[src/rtl/conv_acc_pkg.sv]
// Shared definitions for the Wishbone 1-D convolution engine: register map,
// FSM state encoding, CTRL/STATUS bit positions and accumulator sizing.
package conv_acc_pkg;

  localparam logic [11:0] CTRL_OFF    = 12'h000;
  localparam logic [11:0] STATUS_OFF  = 12'h004;
  localparam logic [11:0] LEN_OFF     = 12'h008;
  localparam logic [11:0] WEIGHT_BASE = 12'h040;
  localparam logic [11:0] INPUT_BASE  = 12'h100;
  localparam logic [11:0] OUTPUT_BASE = 12'h200;

  localparam int CTRL_START_BIT  = 0;
  localparam int CTRL_IRQ_EN_BIT = 1;
  localparam int CTRL_RELU_BIT   = 2;

  localparam int STATUS_BUSY_BIT = 0;
  localparam int STATUS_DONE_BIT = 1;
  localparam int STATUS_ERR_BIT  = 2;

  typedef enum logic [1:0] {
    ST_IDLE  = 2'd0,
    ST_MAC   = 2'd1,
    ST_STORE = 2'd2,
    ST_DONE  = 2'd3
  } conv_state_e;

  // Enough headroom for K full-scale signed products without overflow.
  function automatic int acc_width(input int data_w, input int k);
    return 2 * data_w + $clog2(k);
  endfunction

endpackage

[src/rtl/conv_mac_unit.sv]
// Signed multiply-accumulate with synchronous clear and an output stage that
// applies optional ReLU and sign-extends the accumulator to 32 bits.
module conv_mac_unit #(
  parameter int DATA_W = 8,
  parameter int ACC_W  = 18
) (
  input  logic                     clk,
  input  logic                     rst,
  input  logic                     clr,
  input  logic                     en,
  input  logic                     relu,
  input  logic signed [DATA_W-1:0] a,
  input  logic signed [DATA_W-1:0] b,
  output logic [31:0]              result
);

  logic signed [2*DATA_W-1:0] prod;
  logic signed [ACC_W-1:0]    acc_q;
  logic signed [ACC_W-1:0]    acc_d;

  always_comb begin
    prod  = a * b;
    acc_d = acc_q;
    if (clr) begin
      acc_d = '0;
    end else if (en) begin
      acc_d = acc_q + ACC_W'(prod);
    end
  end

  always_ff @(posedge clk) begin
    if (rst) begin
      acc_q <= '0;
    end else begin
      acc_q <= acc_d;
    end
  end

  always_comb begin
    result = (relu && acc_q[ACC_W-1]) ? 32'd0 : 32'(acc_q);
  end

endmodule

[src/rtl/wb_conv_engine.sv]
// Wishbone-slave 1-D convolution engine: register/buffer decode, weight, input
// and output buffers, and the sequencing FSM that drives conv_mac_unit.
module wb_conv_engine
  import conv_acc_pkg::*;
#(
  parameter int DATA_W = 8,
  parameter int K      = 3,
  parameter int DEPTH  = 16,
  parameter int ACC_W  = acc_width(DATA_W, K)
) (
  input  logic        wb_clk_i,
  input  logic        wb_rst_i,
  input  logic        wbs_stb_i,
  input  logic        wbs_cyc_i,
  input  logic        wbs_we_i,
  input  logic [3:0]  wbs_sel_i,
  input  logic [31:0] wbs_dat_i,
  input  logic [31:0] wbs_adr_i,
  output logic        wbs_ack_o,
  output logic [31:0] wbs_dat_o,
  output logic        irq_o,
  output logic        busy_o,
  output logic        done_o,
  output logic [1:0]  dbg_state_o
);

  localparam int WI_W = $clog2(K);
  localparam int DI_W = $clog2(DEPTH);
  localparam logic [9:0] W_WORD = WEIGHT_BASE[11:2];
  localparam logic [9:0] X_WORD = INPUT_BASE[11:2];
  localparam logic [9:0] O_WORD = OUTPUT_BASE[11:2];

  if (ACC_W > 32 || K < 2 || K > 8 || DEPTH < K || DEPTH > 64) begin : g_param_check
    $error("wb_conv_engine: illegal parameter combination");
  end

  logic                     ack_q, ack_d;
  logic [31:0]              dat_q, dat_d;
  logic                     irq_en_q, irq_en_d;
  logic                     relu_q, relu_d;
  logic                     relu_run_q, relu_run_d;
  logic                     done_q, done_d;
  logic                     err_q, err_d;
  logic [6:0]               len_q, len_d;
  conv_state_e              state_q, state_d;
  logic [DI_W-1:0]          j_q, j_d;
  logic [WI_W-1:0]          t_q, t_d;
  logic signed [DATA_W-1:0] w_q [K];
  logic signed [DATA_W-1:0] w_d [K];
  logic signed [DATA_W-1:0] x_q [DEPTH];
  logic signed [DATA_W-1:0] x_d [DEPTH];
  logic [31:0]              out_q [DEPTH];
  logic [31:0]              out_d [DEPTH];

  logic            req, wr, busy, start_req;
  logic [9:0]      wi;
  logic            w_hit, x_hit, o_hit;
  logic [WI_W-1:0] w_idx;
  logic [DI_W-1:0] d_idx;
  logic [DI_W-1:0] xi;
  logic [6:0]      last_j;
  logic [31:0]     rd_data;
  logic            mac_clr, mac_en;
  logic [31:0]     mac_result;
  logic            unused_bits;

  assign unused_bits = ^{wbs_sel_i, wbs_adr_i, wbs_dat_i};

  // Buffer bases are aligned to their sizes, so low address bits index directly.
  always_comb begin
    wi    = wbs_adr_i[11:2];
    req   = wbs_stb_i & wbs_cyc_i;
    wr    = req & wbs_we_i & ack_q;
    busy  = (state_q == ST_MAC) || (state_q == ST_STORE);
    w_hit = (wi >= W_WORD) && (wi < W_WORD + 10'(K));
    x_hit = (wi >= X_WORD) && (wi < X_WORD + 10'(DEPTH));
    o_hit = (wi >= O_WORD) && (wi < O_WORD + 10'(DEPTH));
    w_idx = wi[WI_W-1:0];
    d_idx = wi[DI_W-1:0];
    xi    = j_q + DI_W'(t_q);
    last_j = len_q - 7'(K);
  end

  always_comb begin
    rd_data = '0;
    if (wi == CTRL_OFF[11:2]) begin
      rd_data[CTRL_IRQ_EN_BIT] = irq_en_q;
      rd_data[CTRL_RELU_BIT]   = relu_q;
    end else if (wi == STATUS_OFF[11:2]) begin
      rd_data[STATUS_BUSY_BIT] = busy;
      rd_data[STATUS_DONE_BIT] = done_q;
      rd_data[STATUS_ERR_BIT]  = err_q;
    end else if (wi == LEN_OFF[11:2]) begin
      rd_data[6:0] = len_q;
    end else if (w_hit) begin
      rd_data = 32'(w_q[w_idx]);
    end else if (x_hit) begin
      rd_data = 32'(x_q[d_idx]);
    end else if (o_hit) begin
      rd_data = out_q[d_idx];
    end
  end

  // Bus writes land on the ack cycle; FSM updates follow so a DONE set beats a W1C.
  always_comb begin
    ack_d      = req & ~ack_q;
    dat_d      = ack_d ? rd_data : dat_q;
    irq_en_d   = irq_en_q;
    relu_d     = relu_q;
    relu_run_d = relu_run_q;
    done_d     = done_q;
    err_d      = err_q;
    len_d      = len_q;
    state_d    = state_q;
    j_d        = j_q;
    t_d        = t_q;
    w_d        = w_q;
    x_d        = x_q;
    out_d      = out_q;
    start_req  = 1'b0;
    mac_clr    = 1'b0;
    mac_en     = 1'b0;

    if (wr) begin
      if (wi == CTRL_OFF[11:2]) begin
        irq_en_d  = wbs_dat_i[CTRL_IRQ_EN_BIT];
        relu_d    = wbs_dat_i[CTRL_RELU_BIT];
        start_req = wbs_dat_i[CTRL_START_BIT];
      end else if (wi == STATUS_OFF[11:2]) begin
        if (wbs_dat_i[STATUS_DONE_BIT]) done_d = 1'b0;
        if (wbs_dat_i[STATUS_ERR_BIT])  err_d  = 1'b0;
      end else if (!busy) begin
        if (wi == LEN_OFF[11:2]) len_d = wbs_dat_i[6:0];
        else if (w_hit)          w_d[w_idx] = wbs_dat_i[DATA_W-1:0];
        else if (x_hit)          x_d[d_idx] = wbs_dat_i[DATA_W-1:0];
      end
    end

    case (state_q)
      ST_IDLE: begin
        if (start_req) begin
          if (len_q < 7'(K) || len_q > 7'(DEPTH)) begin
            err_d  = 1'b1;
            done_d = 1'b1;
          end else begin
            err_d      = 1'b0;
            done_d     = 1'b0;
            relu_run_d = relu_d;
            j_d        = '0;
            t_d        = '0;
            mac_clr    = 1'b1;
            state_d    = ST_MAC;
          end
        end
      end
      ST_MAC: begin
        mac_en = 1'b1;
        if (t_q == WI_W'(K - 1)) state_d = ST_STORE;
        else                     t_d = t_q + 1'b1;
      end
      ST_STORE: begin
        out_d[j_q] = mac_result;
        if (7'(j_q) == last_j) begin
          state_d = ST_DONE;
        end else begin
          j_d     = j_q + 1'b1;
          t_d     = '0;
          mac_clr = 1'b1;
          state_d = ST_MAC;
        end
      end
      ST_DONE: begin
        done_d  = 1'b1;
        state_d = ST_IDLE;
      end
      default: state_d = ST_IDLE;
    endcase
  end

  always_ff @(posedge wb_clk_i) begin
    if (wb_rst_i) begin
      ack_q      <= 1'b0;
      dat_q      <= '0;
      irq_en_q   <= 1'b0;
      relu_q     <= 1'b0;
      relu_run_q <= 1'b0;
      done_q     <= 1'b0;
      err_q      <= 1'b0;
      len_q      <= '0;
      state_q    <= ST_IDLE;
      j_q        <= '0;
      t_q        <= '0;
      for (int i = 0; i < K; i++)     w_q[i]   <= '0;
      for (int i = 0; i < DEPTH; i++) x_q[i]   <= '0;
      for (int i = 0; i < DEPTH; i++) out_q[i] <= '0;
    end else begin
      ack_q      <= ack_d;
      dat_q      <= dat_d;
      irq_en_q   <= irq_en_d;
      relu_q     <= relu_d;
      relu_run_q <= relu_run_d;
      done_q     <= done_d;
      err_q      <= err_d;
      len_q      <= len_d;
      state_q    <= state_d;
      j_q        <= j_d;
      t_q        <= t_d;
      w_q        <= w_d;
      x_q        <= x_d;
      out_q      <= out_d;
    end
  end

  conv_mac_unit #(
    .DATA_W(DATA_W),
    .ACC_W (ACC_W)
  ) u_mac (
    .clk   (wb_clk_i),
    .rst   (wb_rst_i),
    .clr   (mac_clr),
    .en    (mac_en),
    .relu  (relu_run_q),
    .a     (w_q[t_q]),
    .b     (x_q[xi]),
    .result(mac_result)
  );

  assign wbs_ack_o   = ack_q;
  assign wbs_dat_o   = dat_q;
  assign irq_o       = done_q & irq_en_q;
  assign busy_o      = busy;
  assign done_o      = done_q;
  assign dbg_state_o = state_q;

endmodule

[config.mk]
export PLATFORM = asap7
export DESIGN_NAME = wb_conv_engine
export DESIGN_NICKNAME = d
export VERILOG_FILES = /design/src/rtl/conv_acc_pkg.sv /design/src/rtl/conv_mac_unit.sv /design/src/rtl/wb_conv_engine.sv
export SDC_FILE = /design/constraint.sdc
export NUM_CORES = 1
export LEC_CHECK = 0
export BUFFER_PORTS_ARGS = -buffer_cell BUFx2_ASAP7_75t_R
export CAP_MARGIN = 0
export CORE_MARGIN = 1
export CORE_UTILIZATION = 51
export CORNER = TC
export CTS_CLUSTER_DIAMETER = 30
export DETAILED_ROUTE_END_ITERATION = 8
export PLACE_DENSITY = 0.75
export SYNTH_ARGS = -nofsm -noshare
export SYNTH_HDL_FRONTEND = slang
export SYNTH_HIERARCHICAL = 1
export SYNTH_MINIMUM_KEEP_SIZE = 0
export SYNTH_SLANG_ARGS = --single-unit
[constraint.sdc]
# times in ps, capacitances in fF
create_clock -name wb_clk_i -period 2190 [get_ports wb_clk_i]
set_clock_uncertainty 20 [all_clocks]
set_input_delay 219 -clock wb_clk_i [delete_from_list [all_inputs] [get_ports wb_clk_i]]
set_output_delay 219 -clock wb_clk_i [all_outputs]
set_load 0.5 [all_outputs]
Word-level counts from Yosys, hierarchy flattened
Index checks and enable logic that the tools add are counted.
{"block": "word_totals", "output_inout_bits": 38, "in_bits": 73, "word_cells": 191, "regBits": 735}
{"block": "classes", "multipliers": 1, "reduce_logical": 22, "n_eq_ne": 12, "mux": 71, "n_bitwise": 17, "magnitude_cmp": 16, "n_addsub": 5}
{"cell": "bitwise mux 512 bit", "n": 1}
{"cell": "2-to-1 mux 32 bit", "n": 7}
{"cell": "binary-select mux 32 bit (select 4 bit)", "n": 1}
{"cell": "bitwise mux 128 bit", "n": 1}
{"cell": "demux 32 bit (select 4 bit)", "n": 1}
{"cell": "2-to-1 mux 8 bit", "n": 10}
{"cell": "binary-select mux 8 bit (select 4 bit)", "n": 2}
{"cell": "2-to-1 mux 29 bit", "n": 2}
{"cell": "binary-select mux 8 bit (select 2 bit)", "n": 2}
{"cell": "demux 8 bit (select 4 bit)", "n": 1}
{"cell": "2-to-1 mux 25 bit", "n": 1}
{"cell": "bitwise mux 24 bit", "n": 1}
{"cell": "2-to-1 mux 1 bit", "n": 21}
{"cell": "adder 18 x 16 -> 18 bit", "n": 1}
{"cell": "2-to-1 mux 2 bit", "n": 9}
{"cell": "demux 8 bit (select 2 bit)", "n": 1}
{"cell": "multiplier 8 x 8 -> 16 bit", "n": 1}
{"cell": ">= comparator 5 bit (second input constant)", "n": 3}
{"cell": "NOT 4 -> 5 bit", "n": 3}
{"cell": "2-to-1 mux 4 bit", "n": 3}
{"cell": "equality test 10 x 1 -> 1 bit (second input constant)", "n": 1}
{"cell": "equality test 10 x 2 -> 1 bit (second input constant)", "n": 1}
{"cell": ">= comparator 10 x 5 -> 1 bit (second input constant)", "n": 1}
{"cell": ">= comparator 10 x 7 -> 1 bit (second input constant)", "n": 1}
{"cell": "40 further kinds", "n": 68}

Longest topological paths before layout
Gate-level depths: netlist (run 1).
{"block": "depth", "ltp_word": 10, "ltp_mapped": 32, "depth_no_buf": 27}

Cells and area by module
Netlist (run 1), hierarchy kept.
{"module": "wb_conv_engine", "n_inst": 1, "area_each_um2": 536.194, "seq_area_each_um2": 209.077, "cells_each": 4301}
{"module": "conv_mac_unit", "n_inst": 1, "area_each_um2": 59.676, "seq_area_each_um2": 5.249, "cells_each": 528}

Least setup slack after synthesis (run 1)
No wires, ideal clock.
{"block": "synth_path", "path_kind": "reg2reg", "startpoint": "register t_q[0]", "endpoint": "register u_mac.acc_q[14]", "arrival_ps": 1085.3, "synth_period_minus_slack_ps": 1111.7, "n_path_buf": 5, "t_required_ps": 2163.6, "stages_incl_launch_ff": 32, "slack_ps": 1078.3, "setup_time_ps": 6.4, "cell_sequence": "DFFHQNx1 BUFx2 BUFx2 NOR2x1 FAx1 INVx1 BUFx2 OA211x2 OR3x1 AND3x1 AO21x1 BUFx2 BUFx2 NAND2x1 FAx1 FAx1 XOR2x2 FAx1 OR3x1 INVx1 NOR2x1 FAx1 INVx1 FAx1 INVx1 FAx1 MAJx2 NOR2x1 AO211x2 AND3x1 OA211x2 AO221x1"}
{"block": "synth_via", "elab_chain_len": 7, "elab_cells_between_ends": 11, "cone_classes": "add/sub (2); mul (1); mux (6); bitwise (2)"}
{"element": "start, declared", "line_no": "wb_conv_engine.sv:47", "source": "logic [WI_W-1:0] t_q, t_d;"}
{"element": "start signal, assigned", "line_no": "wb_conv_engine.sv:207", "source": "t_q <= t_d;"}
{"element": "adder 4 x 2 -> 4 bit", "line_no": "wb_conv_engine.sv:80", "source": "xi = j_q + DI_W'(t_q);"}
{"element": "NOT 4 -> 5 bit (implied by the code)", "line_no": "wb_conv_engine.sv:224", "source": ".b (x_q[xi]),"}
{"element": "binary-select mux 8 bit (select 4 bit)", "line_no": "wb_conv_engine.sv:224"}
{"element": "2-to-1 mux 8 bit (implied by the code) (2 in series)", "line_no": "wb_conv_engine.sv:224"}
{"element": "multiplier 8 x 8 -> 16 bit *", "line_no": "conv_mac_unit.sv:22", "source": "prod = a * b;"}
{"element": "adder 18 x 16 -> 18 bit *", "line_no": "conv_mac_unit.sv:27", "source": "acc_d = acc_q + ACC_W'(prod);"}
{"element": "end signal, assigned", "line_no": "conv_mac_unit.sv:33", "source": "acc_q <= '0;"}
{"element": "end signal, assigned", "line_no": "conv_mac_unit.sv:35", "source": "acc_q <= acc_d;"}
{"element": "end, declared", "line_no": "conv_mac_unit.sv:18", "source": "logic signed [ACC_W-1:0] acc_q;"}
Every way passes the cells marked *; elsewhere a longest branch is shown, timed or not. The select of a mux whose other input is x is not followed.
A chain may end at the register's enable or synchronous reset.

Worst setup path after layout (run 1)
{"block": "layout_path", "startpoint": "register t_q[1]", "endpoint": "register u_mac.acc_q[14]"}
The elaborated chain is that of the path after synthesis.

==> results.sh, run 1 <==
export IMPL_power_density_nw_per_um2=1273
export IMPL_wl_um=13730
export IMPL_synthCells=4829
export IMPL_die_h_um=36.18
export IMPL_area_growth_syn_to_layout_pct=0.2447
export IMPL_synth_area_leader_cell="DFFHQNx1"
export IMPL_cts_tree="built"
export IMPL_fin_area_um2=597.3
export IMPL_fmax_ghz=0.7303
export IMPL_die_w_um=36.18
export IMPL_final_common_cell="OA211x2"
export IMPL_cts_num_sinks=735
export IMPL_hold_path_class="reg2reg"
export IMPL_utilization=0.5145
export IMPL_final_setup_tns_ps=0
export IMPL_m3WireLength_um=6768
export IMPL_dieArea_um2=1309
export IMPL_fillers=5674
export IMPL_status="complete, no violations"
export IMPL_cts_resized=0
export IMPL_crit_required_ps=2264
export IMPL_numCtsBuffers=41
export IMPL_synth_nets=4967
export IMPL_via_count=43520
export IMPL_maxCapViolations=0
export IMPL_clkLatencyLatePin_ps=106
export IMPL_cp_max_fo=33
export IMPL_critPathKind="reg2reg"
export IMPL_viasPerCell=9.001
export IMPL_cts_setup_buffers=0
export IMPL_grt_overflow=0
export IMPL_ys_seq_area_frac=0.3597
export IMPL_grt_max_degree=252
export IMPL_min_period_over_period=0.6252
export IMPL_ys_ff_latch=735
export IMPL_cp_start_kind="flop"
export IMPL_holdWs_ps=43.47
export IMPL_syn_area_um2=595.9
export IMPL_drc=0
export IMPL_synth_flop_cell="DFFHQNx1"
export IMPL_io_buffers=60
export IMPL_hpwlAfterDp_um=7652
export IMPL_fin_crit_ps=1369
export IMPL_leakage_uw=0.6051
export IMPL_dr_wl_m4_um=1733
export IMPL_dr_first_iter_drc_count=1331
export IMPL_first_pass_iters=4
export IMPL_finalWeightedCongestion=0.5758
export IMPL_initial_utilization=0.5132
export IMPL_core_um2=1161
export IMPL_avgRoutedWirePerCell_um=2.840
export IMPL_ioPinCount=111
export IMPL_power_uw=760.6
export IMPL_placed_cell_area_um2=577.5
export IMPL_async_flop_share=0
export IMPL_seqCellArea_um2=214.3
export IMPL_end_kind="flop"
export IMPL_slew_headroom=0.009094
export IMPL_vdd_drop_max_v=0.0007883
export IMPL_yosysWarnings=33
export IMPL_grt_pass1_wl_um=20700
export IMPL_htree_levels=2
export IMPL_synth_cell_types=44
export IMPL_num_antenna_cells=0
export IMPL_wl_m2_um=5031
export IMPL_clkTransAtPathRegs_ps=18
export IMPL_synthTopCellsByArea="DFFHQNx1 (36%), OA211x2 (21%), NAND2x1 (13%), AO21x1 (5.8%), BUFx2 (5.6%)"
export IMPL_syn_area_per_cell_um2=0.1234
export IMPL_critPathArrivalTime_ps=1443
export IMPL_drive_gt1_frac=0.3450
export IMPL_setup_viol=0
export IMPL_detail_route_antenna_nets=0
export IMPL_final_nets=4626
export IMPL_cts_hold_buf=0
export IMPL_rsz0062_at_grt="no"
export IMPL_clk_path_buf_depth=3
export IMPL_hold_violations=0
export IMPL_final_cell_mix="OA211x2 (1096), NAND2x1 (858), DFFHQNx1 (735)"
export IMPL_tightestPinTransition_ps=317.1
export IMPL_multi_input_area_um2=322.9
export IMPL_root_buffer="BUFx8"
export IMPL_rows=126
export IMPL_grt_usage=0.1215
export IMPL_slew_violations=0
export IMPL_top_layer="M5"
export IMPL_yosys_area_top_type_share=0.3597
export IMPL_grt_pass1_vias=37145
-- logic make-up (layout without fill, tap and decap cells) --
| logic type | after synthesis | in the layout | share of synthesized area |
|---|---|---|---|
| XOR/XNOR | 72 | 72 | 0.01948 |
| buffers and inverters | 983 | 673 | 0.09841 |
| AND/OR/NAND/NOR | 1339 | 1339 | 0.1986 |
| flip-flops | 735 | 735 | 0.3597 |
| AO/OA/AOI/OAI | 1623 | 1623 | 0.2990 |
| adder cells (fa/ha/maj) | 77 | 77 | 0.02491 |
-- path summary, 6_finish.rpt --
kind | startpoint | end | slack [ps] | cells past startpoint
worst max-delay path | t_q[1] | u_mac/acc_q[14] | 821 | 27
worst min-delay path | wbs_dat_o[2] | wbs_dat_o[2] | 43 | 1
worst max register to register | t_q[1] | u_mac/acc_q[14] | 821 | 27
worst min register to register | wbs_dat_o[2] | wbs_dat_o[2] | 43 | 1
-- where the power goes --
| group | switching [µW] | internal, µW | total, µW |
|---|---|---|---|
| clock | 147 | 161 | 308 |
| sequential | 0.366 | 399 | 399 |
| combinational | 30.6 | 22.0 | 53.1 |
| total | 178 | 582 | 761 |
-- critical path: stages (launching register included) --
cell and delay [ps]:
DFFHQNx1 109, INVx1 63, FAx1 75, BUFx3 55
INVx1 108, OA211x2 87, OR3x1 34, AND3x1 23
AO21x1 70, NAND2x1 42, FAx1 65, FAx1 80
XOR2x2 46, FAx1 61, OR3x1 36, INVx1 18
NOR2x1 21, FAx1 26, INVx1 17, FAx1 23
INVx1 23, FAx1 49, MAJx2 44, NOR2x1 13
AO211x2 31, AND3x1 27, OA211x2 36, AO221x1 31
-- flip-flops by register name, summed over array words and instances, names as in the netlist --
signal       flops
dbg_state_o      2
done_o           1
err_q            1
irq_en_q         1
j_q              4
len_q            7
out_q          512
relu_q           1
relu_run_q       1
t_q              2
u_mac/acc_q     18
w_q             24
wbs_ack_o        1
wbs_dat_o       32
x_q            128
-- Yosys cell counts, types with 4 or more instances --
cell type	instances
OAI21x1	13
OA22x2	5
OR2x2	19
FAx1	65
OR5x1	11
XNOR2x1	4
OR3x1	171
OA21x2	64
OA211x2	1096
AO32x1	8
AND2x2	84
NOR2x1	78
XOR2x2	29
MAJx2	12
BUFx3	33
DFFHQNx1	735
NAND2x2	7
INVx1	480
OAI22x1	10
NAND2x1	858
AO21x1	396
OR4x1	7
BUFx2	458
BUFx6f	4
AOI211x1	4
AND3x1	92
AND4x1	6
INVx2	5
XNOR2x2	39
AOI21x1	13
-- layer usage --
layer  GRT usage  up-vias
M1             -    15839
M7             0        -
M6             0        0
M5       0.01368        0
M3        0.2501     3232
M2        0.3036    24272
M4       0.02109      177
-- through the flow --
step | std cells | setup WS, ps
floorplan | 4829 | 1078
global placement | 4758 | 858.7
detailed placement | 4758 | 854.7
CTS | 4832 | 842.3
global route | 4835 | 787.6
finish | 4835 | 820.7
-- layout make-up --
class / count / share of cell area
Multi-Input combinational cell: 3111 / 0.5406
Tap cell: 316 / 0.01543
Clock buffer: 66 / 0.02795
Inverter: 485 / 0.03581
Sequential cell: 735 / 0.3588
Timing Repair Buffer: 114 / 0.01831
Clock inverter: 8 / 0.003124
No activity file was read; power rests on OpenSTA's default activity.
==> inputs of run 2 (changes only) <==
Settings changed: ABC_AREA from default to 1, PLACE_DENSITY 0.75 to 0.78.
Clock period 2190 ps to 1111 ps, I/O delays scaled along.
==> results.sh, run 2 <==
export IMPL_synth_nets=5008
export IMPL_cts_hold_buf=0
export IMPL_io_buffers=60
export IMPL_hold_violations=0
export IMPL_final_nets=4711
export IMPL_setup_viol=0
export IMPL_synth_cell_types=44
export IMPL_min_path_cells=2
export IMPL_cp_start_kind="flop"
export IMPL_rsz0062_at_grt="no"
export IMPL_drc=0
export IMPL_seqPwrFrac=0.555
export IMPL_synthMostInstantiatedCell="INVx1"
export IMPL_slew_headroom=-0.2384
export IMPL_clkLatencyLatePin_ps=104
export IMPL_cts_num_sinks=735
export IMPL_vdd_drop_max_v=0.001395
export IMPL_synthTopCellsByArea="DFFHQNx1 (36%), OA211x2 (10%), NAND2x1 (9.1%), AOI21x1 (7.0%), INVx1 (5.4%)"
export IMPL_power_frac_comb=0.048
export IMPL_drive_gt1_frac=0.2117
export IMPL_yosysWarnings=33
export IMPL_async_flop_share=0
export IMPL_maxCapViolations=0
export IMPL_root_buffer="BUFx8"
export IMPL_grt_max_degree=217
export IMPL_num_antenna_cells=0
export IMPL_numCtsBuffers=40
export IMPL_wl_m2_um=4808
export IMPL_synth_area_leader_cell="DFFHQNx1"
export IMPL_ys_ff_latch=735
export IMPL_grt_usage=0.1190
export IMPL_final_cell_mix="INVx1 (740), DFFHQNx1 (735), NAND2x1 (623)"
export IMPL_grt_pass1_wl_um=20240
export IMPL_hpwlAfterDp_um=7695
export IMPL_synth_flop_cell="DFFHQNx1"
export IMPL_ys_seq_area_frac=0.3554
export IMPL_final_setup_tns_ps=0
export IMPL_synthCells=4870
export IMPL_setup_ws_ps=34.76
export IMPL_holdWs_ps=10.77
export IMPL_dr_wl_m4_um=1651
export IMPL_cp_max_fo=32
export IMPL_power_density_nw_per_um2=2345
export IMPL_die_h_um=36.39
export IMPL_syn_area_um2=603.1
export IMPL_largest_reg_flops=512
export IMPL_cts_tree="built"
export IMPL_detail_route_antenna_nets=0
export IMPL_tightestPinTransition_ps=396.3
export IMPL_power_uw=1419
export IMPL_wl_um=13340
export IMPL_htree_levels=2
export IMPL_initial_utilization=0.5121
export IMPL_final_common_cell="INVx1"
export IMPL_fillers=5643
export IMPL_critPathArrivalTime_ps=1135
export IMPL_fin_crit_ps=1076
export IMPL_cpPeakStageDelay_ps=85
export IMPL_dr_first_iter_drc_count=1321
export IMPL_crit_required_ps=1170
export IMPL_violations="max-slew violations"
export IMPL_regMostFlops="out_q"
export IMPL_avgRoutedWirePerCell_um=2.712
export IMPL_leakage_uw=0.6091
export IMPL_syn_area_per_cell_um2=0.1238
export IMPL_finalWeightedCongestion=0.5689
export IMPL_grt_overflow=0
export IMPL_internal_power_uw=1074
export IMPL_slowest_stage="DFFHQNx1"
export IMPL_switching_share=0.2430
export IMPL_clk_path_buf_depth=3
export IMPL_post_place_ws_ps=14.34
export IMPL_hold_path_class="in2reg"
export IMPL_yosys_area_top_type_share=0.3554
export IMPL_reg2regPathDepth=27
export IMPL_end_kind="flop"
export IMPL_dieArea_um2=1324
export IMPL_clockPowerShare=0.398
export IMPL_clkTransAtPathRegs_ps=19
export IMPL_area_growth_syn_to_layout_pct=0.3746
export IMPL_grt_pass1_vias=36902
export IMPL_slew_violations=193
export IMPL_die_w_um=36.39
export IMPL_synth_common_cells="INVx1 (747), DFFHQNx1 (735), NAND2x1 (624), OA211x2 (515), BUFx2 (415)"
export IMPL_status="complete, but fails checks"
export IMPL_via_count=41856
export IMPL_core_um2=1178
export IMPL_viasPerCell=8.511
export IMPL_ioPinCount=111
export IMPL_power_switching_uw=344.9
export IMPL_m3WireLength_um=6518
export IMPL_fmax_ghz=0.9292
export IMPL_min_period_over_period=0.9687
export IMPL_first_pass_iters=5
export IMPL_cpMostUsedCell="INVx1"
export IMPL_rows=127
export IMPL_critPathKind="reg2reg"
run 2: per-stage QoR:
step	util	cells	area (µm²)
after floorplan	-	4870	603.1
after global placement	0.4993	4847	588.0
after detailed placement	0.4993	4847	588.0
after CTS	0.5135	4916	604.7
after global routing	0.5140	4918	605.3
final	0.5140	4918	605.3
run 2: cell type report:
cell class / count / area (µm²) / area share
multi-input cells: 2918 / 320.4 / 0.5293
flip-flops and latches: 735 / 214.3 / 0.3541
inverters: 762 / 33.91 / 0.05602
clock buffers: 58 / 14.39 / 0.02377
repair buffers: 116 / 10.69 / 0.01765
well taps: 318 / 9.273 / 0.01532
clock inverters: 11 / 2.318 / 0.003830
run 2: repair_timing:
action	in CTS	in global routing
setup buffers	0	1
endpoints found under the setup margin	0	7
gates resized for setup	0	1
run 2: worst paths after layout:
kind / start / end / slack (ps)
setup / recovery: t_q[1] / u_mac/acc_q[16] / 35
setup reg to reg: t_q[1] / u_mac/acc_q[16] / 35
hold / removal: wb_rst_i / j_q[1] / 11
hold reg to reg: w_q[3] / w_q[3] / 34
run 2: cell families after synthesis:
logic type               after synthesis  share of synthesized area
flip-flops                           735                     0.3554
buffers and inverters               1217                     0.1134
adder cells (fa/ha/maj)               67                    0.02244
AND/OR/NAND/NOR                     1055                     0.1585
XOR/XNOR                              68                    0.01816
AO/OA/AOI/OAI                       1728                     0.3321
run 2: critical path: cells and delay by family, from the launching register on:
family | cells | cell delay [ps]
AO/OA/AOI/OAI | 6 | 182
XOR/XNOR | 3 | 132
adder cells (fa/ha/maj) | 4 | 225
buffers and inverters | 7 | 202
flip-flops | 1 | 85
AND/OR/NAND/NOR | 7 | 184
run 2: power by group through the flow:
stage,logic [µW],clock network [µW],registers (µW)
after floorplan,56.3,0,815
after global placement,66.6,0,816
after detailed placement,66.6,0,816
after CTS,66.7,564,789
after global routing,70.3,585,786
final,67.7,564,787
run 2: routing by layer:
layer	part of all wire	global-route usage	vias up
M3	0.49	0.2439	3025
M6	0.00037	0	0
M2	0.36	0.2945	23036
M5	0.026	0.02203	4
M7	0	0	-
M4	0.12	0.01808	249
M1	-	-	15542
==> inputs of run 3 (changes only) <==
Settings changed: PLACE_DENSITY 0.78 to 0.76, SYNTH_HIERARCHICAL 1 to default, SYNTH_MINIMUM_KEEP_SIZE 0 to default.
Clock period 1111 ps to 1090 ps, I/O delays scaled along.
==> results.sh, run 3 <==
export IMPL_status="complete, no violations"
export IMPL_synthCells=3526
export IMPL_final_nets=3510
export IMPL_syn_area_um2=426.3
export IMPL_slowest_stage="FAx1"
export IMPL_leakage_uw=0.4578
export IMPL_setup_viol=0
export IMPL_drive_gt1_frac=0.3373
export IMPL_utilization=0.5237
export IMPL_grt_pass1_wl_um=14660
export IMPL_cpPeakStageDelay_ps=70
export IMPL_area_growth_syn_to_layout_pct=1.371
export IMPL_initial_utilization=0.5166
export IMPL_tightestPinTransition_ps=290.4
export IMPL_finalWeightedCongestion=0.5814
export IMPL_die_w_um=30.91
export IMPL_reg2reg_from="t_q[0]"
export IMPL_largest_reg_flops=288
export IMPL_io_buffers=60
export IMPL_fmax_ghz=0.9420
export IMPL_synth_cell_types=40
export IMPL_clkLatencyLatePin_ps=104
export IMPL_yosys_area_top_type_share=0.3399
export IMPL_maxCapViolations=0
export IMPL_power_uw=979.9
export IMPL_synth_common_cells="OA21x2 (678), INVx1 (663), DFFHQNx1 (497), NAND2x1 (291), BUFx2 (263)"
export IMPL_cpMostUsedCell="INVx1"
export IMPL_dieArea_um2=955.6
export IMPL_synthMostInstantiatedCell="OA21x2"
export IMPL_avgRoutedWirePerCell_um=2.663
export IMPL_regMostFlops="out_q"
export IMPL_wl_m2_um=3631
export IMPL_hold_violations=0
export IMPL_cts_tree="built"
export IMPL_dr_first_iter_drc_count=841
export IMPL_synth_nets=3665
export IMPL_die_h_um=30.91
export IMPL_slew_violations=0
export IMPL_rows=106
export IMPL_synth_flop_cell="DFFHQNx1"
export IMPL_ys_ff_latch=497
export IMPL_end_kind="flop"
export IMPL_drc=0
export IMPL_cp_start_kind="flop"
export IMPL_critPathArrivalTime_ps=1125
export IMPL_fin_crit_ps=1062
export IMPL_fin_cells=3655
export IMPL_ioPinCount=111
export IMPL_core_um2=825.3
export IMPL_first_pass_iters=5
export IMPL_hpwlAfterDp_um=6190
export IMPL_dp_cells=3603
export IMPL_cts_num_sinks=497
export IMPL_synth_area_leader_cell="DFFHQNx1"
export IMPL_via_count=30165
export IMPL_async_flop_share=0
export IMPL_num_antenna_cells=0
export IMPL_cts_hold_buf=0
export IMPL_final_common_cell="OA21x2"
export IMPL_min_delay_start="wbs_dat_o[14]"
export IMPL_numCtsBuffers=27
export IMPL_top_layer="M5"
export IMPL_crit_family="adder cells"
export IMPL_viasPerCell=8.253
export IMPL_synthTopCellsByArea="DFFHQNx1 (34%), OA21x2 (16%), INVx1 (6.8%), NAND2x1 (6.0%), AO22x1 (5.3%)"
export IMPL_clkTransAtPathRegs_ps=17
export IMPL_cp_max_fo=69
export IMPL_grt_max_degree=200
export IMPL_rsz0062_at_grt="no"
export IMPL_grt_overflow=0
export IMPL_clk_path_buf_depth=3
export IMPL_slew_headroom=0.09256
export IMPL_critPathKind="reg2reg"
export IMPL_dr_wl_m4_um=1053
export IMPL_vdd_drop_max_v=0.001265
export IMPL_worstPathBufferInverterCount=8
export IMPL_holdWs_ps=39.70
export IMPL_top_regs="out_q: 288 flops, x_q: 128 flops, w_q: 24 flops"
export IMPL_grt_pass1_vias=26134
export IMPL_grt_usage=0.1187
export IMPL_power_density_nw_per_um2=2267
export IMPL_wl_um=9734
export IMPL_yosysWarnings=1
export IMPL_m3WireLength_um=4905
export IMPL_startpoint="t_q[0]"
export IMPL_min_period_over_period=0.9740
export IMPL_root_buffer="BUFx8"
export IMPL_ys_seq_area_frac=0.3399
export IMPL_hold_path_class="reg2reg"
export IMPL_htree_levels=1
export IMPL_syn_area_per_cell_um2=0.1209
export IMPL_detail_route_antenna_nets=0
export IMPL_crit_required_ps=1153
export IMPL_final_cell_mix="OA21x2 (678), INVx1 (661), DFFHQNx1 (497)"
export IMPL_fillers=4151
==> run 3: cell types whose count changed after synthesis, moves of 84 or more <==
cell and change:
AO21x1 -238, AO22x1 +140, AOI21x1 -287, AOI22x1 -219
BUFx2 -152, DFFHQNx1 -238, INVx1 -84, NAND2x1 -333
OA211x2 -336, OA21x2 +587, OR3x1 -98
==> run 3: final timing paths <==
| path | endpoint | slack (ps) | depth (start not counted) |
|---|---|---|---|
| setup reg to reg | u_mac.acc_q[17] | 28 | 33 |
| hold / removal | wbs_dat_o[14] | 40 | 1 |
| hold reg to reg | wbs_dat_o[14] | 40 | 1 |
| setup / recovery | u_mac.acc_q[17] | 28 | 33 |
==> run 3: layer usage <==
| metal | GRT usage | vias up |
|---|---|---|
| M7 | 0 | - |
| M6 | 0 | 0 |
| M5 | 0.01216 | 0 |
| M4 | 0.01914 | 107 |
| M3 | 0.2519 | 1967 |
| M2 | 0.2898 | 16841 |
| M1 | - | 11250 |
==> run 3: layout make-up <==
type	instances	area, µm²	share of cell area
multi-input combinational	2075	229.7	0.5315
sequential	497	144.9	0.3353
inverter	667	29.31	0.06781
clock buffer	43	10.82	0.02503
timing repair buffer	103	9.010	0.02085
tap	266	7.757	0.01795
clock inverter	4	0.6707	0.001552
==> run 3: kinds of logic (layout without fill, tap and decap cells) <==
logic type / after synthesis / in the layout / synth area share
buffers and inverters: 954 / 817 / 0.1213
and+or+nand+nor: 560 / 560 / 0.1170
DFF: 497 / 497 / 0.3399
adders and majority gates: 69 / 69 / 0.03252
AOI/OAI and AO/OA: 1380 / 1380 / 0.3644
xor gates and xnor gates: 66 / 66 / 0.02486
==> run 3: power breakdown <==
part	internal [µW]	switching, µW	leakage [µW]
Sequential	541	1.04	0.109
Combinational	8.62	27.7	0.332
Clock	209	192	0.0172
==> run 3: metrics by stage <==
step	TNS, ps	instance area, µm²	worst slack (ps)
after floorplan	0	426.3	29.06
after global placement	-19.84	420.3	-19.84
after detailed placement	-29.24	420.3	-29.24
after CTS	0	432.0	20.72
after global routing	0	432.2	1.902
final	0	432.2	28.39
==> run 3: repair_timing <==
action / 4_1_cts / 5_1_grt
setup endpoints to repair: 1 / 3
pin swaps: 2 / 1
gates cloned: 0 / 0
setup buffers: 3 / 2
gates resized for setup: 0 / 0
